File: src/rtl/vga_timing_if.sv
// Raster timing bundle between the timing generator (master) and its consumers
// (renderer, life update engine, VGA DAC).
interface vga_timing_if;
  logic        pix_en;
  logic [10:0] x;
  logic [10:0] y;
  logic        candraw;
  logic        hsync;
  logic        vsync;
  logic        start_of_frame;
  logic        vblank_start;
  logic [15:0] frame;

  modport master (
    input  pix_en,
    output x, y, candraw, hsync, vsync, start_of_frame, vblank_start, frame
  );

  modport slave (
    output pix_en,
    input  x, y, candraw, hsync, vsync, start_of_frame, vblank_start, frame
  );
endinterface

File: src/rtl/vga_timing.sv
// Raster counter for the game-of-life display: pixel coordinates, visible-area flag,
// syncs, frame/vblank pulses and a running frame count, all registered and aligned.
module vga_timing #(
  parameter int unsigned H_VISIBLE    = 640,
  parameter int unsigned H_FRONT      = 16,
  parameter int unsigned H_SYNC       = 96,
  parameter int unsigned H_BACK       = 48,
  parameter int unsigned V_VISIBLE    = 480,
  parameter int unsigned V_FRONT      = 10,
  parameter int unsigned V_SYNC       = 2,
  parameter int unsigned V_BACK       = 33,
  parameter bit          HSYNC_ACTIVE = 1'b0,
  parameter bit          VSYNC_ACTIVE = 1'b0
) (
  input  logic          clk,
  input  logic          rst,
  vga_timing_if.master  vga
);

  localparam int unsigned H_TOTAL = H_VISIBLE + H_FRONT + H_SYNC + H_BACK;
  localparam int unsigned V_TOTAL = V_VISIBLE + V_FRONT + V_SYNC + V_BACK;

  if (H_TOTAL > 2047 || V_TOTAL > 2047 || H_TOTAL == 0 || V_TOTAL == 0) begin : g_param_check
    $error("vga_timing: H_TOTAL and V_TOTAL must be in 1..2047");
  end

  localparam logic [10:0] H_LAST = 11'(H_TOTAL - 1);
  localparam logic [10:0] V_LAST = 11'(V_TOTAL - 1);
  localparam logic [10:0] H_VIS  = 11'(H_VISIBLE);
  localparam logic [10:0] V_VIS  = 11'(V_VISIBLE);
  localparam logic [10:0] HS_BEG = 11'(H_VISIBLE + H_FRONT);
  localparam logic [10:0] HS_END = 11'(H_VISIBLE + H_FRONT + H_SYNC);
  localparam logic [10:0] VS_BEG = 11'(V_VISIBLE + V_FRONT);
  localparam logic [10:0] VS_END = 11'(V_VISIBLE + V_FRONT + V_SYNC);

  logic [10:0] hc_q, hc_d;
  logic [10:0] vc_q, vc_d;
  logic [15:0] frm_q, frm_d;

  logic [10:0] x_q, y_q;
  logic        candraw_q, hsync_q, vsync_q, sof_q, vbs_q;
  logic [15:0] frame_q;

  logic hs_act, vs_act;

  assign hs_act = (hc_q >= HS_BEG) && (hc_q < HS_END);
  assign vs_act = (vc_q >= VS_BEG) && (vc_q < VS_END);

  always_comb begin
    hc_d  = hc_q;
    vc_d  = vc_q;
    frm_d = frm_q;
    if (vga.pix_en) begin
      if (hc_q == H_LAST) begin
        hc_d = '0;
        if (vc_q == V_LAST) begin
          vc_d  = '0;
          frm_d = frm_q + 16'd1;
        end else begin
          vc_d = vc_q + 11'd1;
        end
      end else begin
        hc_d = hc_q + 11'd1;
      end
    end
  end

  // Outputs are decoded from the pre-increment counters so every output names the same pixel.
  always_ff @(posedge clk) begin
    if (rst) begin
      hc_q      <= '0;
      vc_q      <= '0;
      frm_q     <= '0;
      x_q       <= '0;
      y_q       <= '0;
      candraw_q <= 1'b0;
      hsync_q   <= ~HSYNC_ACTIVE;
      vsync_q   <= ~VSYNC_ACTIVE;
      sof_q     <= 1'b0;
      vbs_q     <= 1'b0;
      frame_q   <= '0;
    end else begin
      hc_q  <= hc_d;
      vc_q  <= vc_d;
      frm_q <= frm_d;
      if (vga.pix_en) begin
        x_q       <= hc_q;
        y_q       <= vc_q;
        candraw_q <= (hc_q < H_VIS) && (vc_q < V_VIS);
        hsync_q   <= hs_act ? HSYNC_ACTIVE : ~HSYNC_ACTIVE;
        vsync_q   <= vs_act ? VSYNC_ACTIVE : ~VSYNC_ACTIVE;
        sof_q     <= (hc_q == '0) && (vc_q == '0);
        vbs_q     <= (hc_q == '0) && (vc_q == V_VIS);
        frame_q   <= frm_q;
      end else begin
        sof_q <= 1'b0;
        vbs_q <= 1'b0;
      end
    end
  end

  assign vga.x              = x_q;
  assign vga.y              = y_q;
  assign vga.candraw        = candraw_q;
  assign vga.hsync          = hsync_q;
  assign vga.vsync          = vsync_q;
  assign vga.start_of_frame = sof_q;
  assign vga.vblank_start   = vbs_q;
  assign vga.frame          = frame_q;

endmodule

File: src/flat_wrapper.sv
// flat-port wrapper written by rule: the top's interface ports become plain ports
module vga_timing_flat 
#(
  parameter int unsigned H_VISIBLE    = 640,
  parameter int unsigned H_FRONT      = 16,
  parameter int unsigned H_SYNC       = 96,
  parameter int unsigned H_BACK       = 48,
  parameter int unsigned V_VISIBLE    = 480,
  parameter int unsigned V_FRONT      = 10,
  parameter int unsigned V_SYNC       = 2,
  parameter int unsigned V_BACK       = 33,
  parameter bit          HSYNC_ACTIVE = 1'b0,
  parameter bit          VSYNC_ACTIVE = 1'b0
)
  (clk, rst, vga_pix_en, vga_x, vga_y, vga_candraw, vga_hsync, vga_vsync, vga_start_of_frame, vga_vblank_start, vga_frame);
  vga_timing_if vga_i ();
  input  logic clk;
  input  logic rst;
  input wire logic [$bits(vga_i.pix_en)-1:0] vga_pix_en;
  output wire logic [$bits(vga_i.x)-1:0] vga_x;
  output wire logic [$bits(vga_i.y)-1:0] vga_y;
  output wire logic [$bits(vga_i.candraw)-1:0] vga_candraw;
  output wire logic [$bits(vga_i.hsync)-1:0] vga_hsync;
  output wire logic [$bits(vga_i.vsync)-1:0] vga_vsync;
  output wire logic [$bits(vga_i.start_of_frame)-1:0] vga_start_of_frame;
  output wire logic [$bits(vga_i.vblank_start)-1:0] vga_vblank_start;
  output wire logic [$bits(vga_i.frame)-1:0] vga_frame;
  assign vga_i.pix_en = vga_pix_en;
  assign vga_x = vga_i.x;
  assign vga_y = vga_i.y;
  assign vga_candraw = vga_i.candraw;
  assign vga_hsync = vga_i.hsync;
  assign vga_vsync = vga_i.vsync;
  assign vga_start_of_frame = vga_i.start_of_frame;
  assign vga_vblank_start = vga_i.vblank_start;
  assign vga_frame = vga_i.frame;
  vga_timing #(.H_VISIBLE(H_VISIBLE), .H_FRONT(H_FRONT), .H_SYNC(H_SYNC), .H_BACK(H_BACK), .V_VISIBLE(V_VISIBLE), .V_FRONT(V_FRONT), .V_SYNC(V_SYNC), .V_BACK(V_BACK), .HSYNC_ACTIVE(HSYNC_ACTIVE), .VSYNC_ACTIVE(VSYNC_ACTIVE)) u_core (.clk(clk), .rst(rst), .vga(vga_i));
endmodule
File: config.mk
export PLATFORM = asap7
export DESIGN_NAME = vga_timing_flat
export DESIGN_NICKNAME = d
export VERILOG_FILES = /design/src/rtl/vga_timing_if.sv /design/src/rtl/vga_timing.sv /design/src/flat_wrapper.sv
export SDC_FILE = /design/constraint.sdc
export NUM_CORES = 1
export LEC_CHECK = 0
export BUFFER_PORTS_ARGS = -buffer_cell BUFx2_ASAP7_75t_R
export CORE_ASPECT_RATIO = 0.8
export CORE_UTILIZATION = 49
export CORNER = TC
export DETAILED_ROUTE_END_ITERATION = 7
export HOLD_SLACK_MARGIN = 12.0
export PLACE_DENSITY = 0.7
export SYNTH_ARGS = -nofsm -noshare
export SYNTH_HDL_FRONTEND = slang
export SYNTH_SLANG_ARGS = --single-unit
File: constraint.sdc
# times in ps, capacitances in fF
create_clock -name clk -period 900 [get_ports clk]
set_clock_uncertainty 15 [all_clocks]
set_input_delay 90 -clock clk [delete_from_list [all_inputs] [get_ports clk]]
set_output_delay 90 -clock clk [all_outputs]
set_load 1 [all_outputs]
## Word-level counts from Yosys, hierarchy flattened

Cells that the tools add are included.

- Register bits after elaboration: 81
- Bits of input ports: 3
- Output and inout bits: 43
- Word-level logic and storage cells: 38

- $add $sub $neg: 3
- Magnitude comparators: 6
- Eq/ne operators: 3
- Mux-type cells: 4
- Bitwise logic cells: 1
- Reductions and logical operators: 10

Operators with widths:

| operator | count |
|---|---|
| adder 11 x 1 -> 11 bit (second input constant) | 2 |
| equality test 11 x 10 -> 1 bit (second input constant) | 2 |
| zero test 11 bit | 2 |
| less-than comparator 11 x 10 -> 1 bit (second input constant) | 2 |
| less-than comparator 11 x 9 -> 1 bit (second input constant) | 2 |
| two-way mux 11 bit | 2 |
| adder 16 x 1 -> 16 bit (second input constant) | 1 |
| equality test 11 x 9 -> 1 bit (second input constant) | 1 |
| greater-or-equal comparator 11 x 10 -> 1 bit (second input constant) | 1 |
| greater-or-equal comparator 11 x 9 -> 1 bit (second input constant) | 1 |
| logical AND 1 bit | 5 |
| AND reduction 3 bit | 1 |
| two-way mux 1 bit | 2 |
| AND reduction 2 bit | 1 |
| OR reduction 2 bit | 1 |
| inverter 1 bit | 1 |

## Depth between registers and ports, before layout

- Depth in word-level cells: 3
- Mapped depth: 8
- Mapped depth without buffers: 5

## Least setup slack after synthesis

No wires, ideal clock.

- Path kind: register -> register
- Start point: register u_core.hc_q[4]
- End point: register u_core.vc_q[8]
- Library setup time: 17.3 ps
- Arrival: 307.6 ps
- Data required time: 867.7 ps
- Slack: 560.1 ps
- Stages on the path, launching flop included: 8
- Buffers on the path: 2
- Clock period less this slack: 339.9 ps
- Path through: DFFHQNx1 > BUFx4f > OR5x1 > BUFx3 > OR5x1 > OR5x1 > XOR2x2 > AND2x2

- Cells in the longest elaborated chain, start to end: 2

RTL lines:

| what | RTL line | text |
|---|---|---|
| from (decl) | vga_timing.sv:36 | `logic [10:0] hc_q, hc_d;` |
| from (signal assigned) | vga_timing.sv:71 | `hc_q <= '0;` |
| from (signal assigned) | vga_timing.sv:83 | `hc_q <= hc_d;` |
| equality test 11 x 10 -> 1 bit | vga_timing.sv:54 | `if (hc_q == H_LAST) begin` |
| AND reduction 2 bit (no line) | - |  |
| to (signal assigned) | vga_timing.sv:84 | `vc_q <= vc_d;` |
| to (decl) | vga_timing.sv:37 | `logic [10:0] vc_q, vc_d;` |

Every way passes these cells.
A chain may end at the register's enable or synchronous reset.

## Final worst setup path

- Start point: register u_core.hc_q[4]
- End point: register u_core.frm_q[12]

- Cells in the longest elaborated chain, start to end: 2

RTL lines:

| what | RTL line | text |
|---|---|---|
| equality test 11 x 10 -> 1 bit | vga_timing.sv:54 |  |
| AND reduction 3 bit (no line) | - |  |
| to (signal assigned) | vga_timing.sv:85 | `frm_q <= frm_d;` |
| to (decl) | vga_timing.sv:38 | `logic [15:0] frm_q, frm_d;` |

Every way passes these cells.

==> flow_summary_export.csv <==
group,metric,value,unit
grt,globalRoutem4Util,0.0220,
cts,clkSinkCount,81,
detailed_routing,first_pass_iters,4,
placement,dp_hpwl,591,um
placement,io_buffers,45,
grt,grt_pass1_vias,3216,
timing,hold_viol,0,
floorplanning,start_util,0.504,
timing,fin_hold_ws,34.6,ps
setup_path,cp-start-kind,"register",
detailed_routing,drt-wirelength-per-cell,1.70,um
cts,cts_tree,"built",
timing,fin_ws,522,ps
cts,ctsResizeCount,0,
synthesis,ys_warn_count,1,
grt,grt_util_all_layers,0.0700,
floorplanning,die_area,156,um^2
cts,cts_setup_buffers,0,
detailed_routing,detail-route-antenna-nets,0,
timing,fin_crit_sh,0.419,
grt,grt_max_degree,75,
grt,use_m3,0.130,
grt,grtUsagem2,0.164,
timing,max_freq,2.65,GHz
cts,cts-buffers-inserted,9,
timing,worst_pin_slew,171,ps
setup_path,critPathCaptureType,"register",
cts,clock_latency,63,ps
finish,utilization,0.545,
detailed_routing,vias,3548,
floorplanning,rows,34,
pwr,power.density,3320,nW/um^2
detailed_routing,viasPerCell,7.00,
timing,slew_headroom,0.464,
placement,dp_slack,493,ps
finish,antenna_cells,0,
timing,layout_min_cycle_time,378,ps
pwr,total_power,194,uW
detailed_routing,wirelength,861,um
floorplanning,die_x,13.7,um
setup_path,arrival,422,ps
pwr,power.leakage,51.2,nW
grt,overflow,0,
synthesis,syn_area_per_cell,0.130,um^2
timing,finalSetupTns,0,ps
timing,slew_violations,0,
placement,place.gp.congestion,0.526,
cts,htree_levels,3,
grt,grt_pass1_wl,1.43,mm
floorplanning,core_area,107,um^2
finish,fin_nets,439,
synthesis,synth_seq_cells,81,
setup_path,critical_path_required,945,ps
setup_path,criticalPathCategory,"reg2reg",
finish,drive_gt1_frac,0.344,
synthesis,syn-instance-count,414,
grt,busiest_layer,"M2",
cts,cts_buffer_depth,2,
outcome,status,"finished, final reports clean",
detailed_routing,drc,0,
synthesis,synth.distinct_cells,26,
cts,clkTransAtPathRegs,24,ps
detailed_routing,drt_iter0_drc,121,
finish,syn2layout_area_growth,8.22,%
setup_path,path_max_fanout,15,
min_path,worst_hold_path_type,"in2reg",
flow_run,cap_viol_max_count,0,
synthesis,syn_nets,417,
cts,hold_buffers,0,
synthesis,yosysSeqAreaShare,0.438,
cts,ctsRootBufferMaster,"BUFx4",
pwr,vdd_drop_max,0.000793,V
synthesis,synth_area,53.9,um^2
timing,grt_setup_unrepaired,"no",
floorplanning,ioPinCount,46,
floorplanning,die_height,11.4,um
timing,finalSetupViolations,0,
[layout make-up]
| class | count | area [um^2] |
|---|---|---|
| Fill cell | 578 | 48.7 |
| Multi-Input combinational cell | 242 | 25.2 |
| Sequential cell | 81 | 23.6 |
| Timing Repair Buffer | 47 | 3.46 |
| Inverter | 55 | 2.42 |
| Tap cell | 68 | 1.98 |
| Clock buffer | 13 | 1.65 |
| Clock inverter | 1 | 0.0729 |
[registers in the layout (all words and copies together) (netlist names)]
register	flops
u_core.frm_q	16
u_core.hc_q	11
u_core.vc_q	11
u_core.vga.candraw	1
u_core.vga.frame	16
u_core.vga.hsync	1
u_core.vga.start_of_frame	1
u_core.vga.vblank_start	1
u_core.vga.vsync	1
u_core.vga.x	11
u_core.vga.y	11
[cells in the mapped netlist, drive strengths merged]
library cell  instances  area share
AND2                 19       0.031
AND3                 20       0.033
AND4                 15       0.028
AND5                  6       0.013
AO21                  3      0.0049
AO32                  1      0.0022
AOI211                3      0.0097
BUF                  36       0.051
DFFHQN               81        0.44
INV                  55       0.045
NAND2                48       0.078
NAND3                 2      0.0059
NOR2                  8       0.013
NOR3                  2      0.0059
OA21                  4      0.0076
OA211                39       0.084
OAI21                11       0.024
OR2                  12       0.019
OR3                  13       0.021
OR4                  12       0.023
OR5                  10       0.022
XNOR2                 4       0.012
XOR2                 10       0.030
[where the power goes]
part	internal [mW]	switching, mW
Clock	0.0344	0.0340
Combinational	0.00742	0.00782
Sequential	0.109	0.00126
[cell families (layout without fill, tap and decap cells)]
logic type,Yosys count,in the layout,synth area share
AOI/OAI and AO/OA,61,61,0.132
and+or+nand+nor,167,167,0.293
buffers and inverters,91,116,0.0954
xor gates and xnor gates,14,14,0.0416
DFF,81,81,0.438
[cells in the final DEF (no fill, tap or decap), drive strengths merged]
cell type	instances
INV	56
OA21	4
DFFHQN	81
NAND3	2
AND2	19
NOR2	8
AOI211	3
XOR2	10
NOR3	2
XNOR2	4
NAND2	48
OR2	12
OA211	39
OAI21	11
BUF	60
AND4	15
OR5	10
AND5	6
OR4	12
AO32	1
OR3	13
AND3	20
AO21	3
[worst max-delay path: stages (launching register included)]
cell and delay (ps):
DFFHQNx1 79, OR5x1 83, OR2x2 36, OR4x1 81, OR5x1 58, AND3x1 19
[path summary, 6_finish.rpt]
kind	startpoint	endpoint	slack [ps]	cells past startpoint
worst min register to register	u_core.vga.x[5]	u_core.vga.x[5]	48	1
worst max-delay path	u_core.hc_q[4]	u_core.frm_q[12]	522	5
worst max register to register	u_core.hc_q[4]	u_core.frm_q[12]	522	5
worst min-delay path	rst	u_core.frm_q[9]	35	2
[per-stage QoR]
step	instance area, um^2	std cells
floorplan	53.9	414
global placement	56.6	493
detailed placement	56.6	493
CTS	58.4	507
global route	58.4	507
finish	58.4	507
[layer usage]
layer / up-vias / routed length [um]
M4: 36 / 54
M3: 147 / 390
M6: 0 / 0
M5: 0 / 37
M2: 1925 / 379
M1: 1440 / -
M7: - / 0
(Power assumes the default switching activity.)
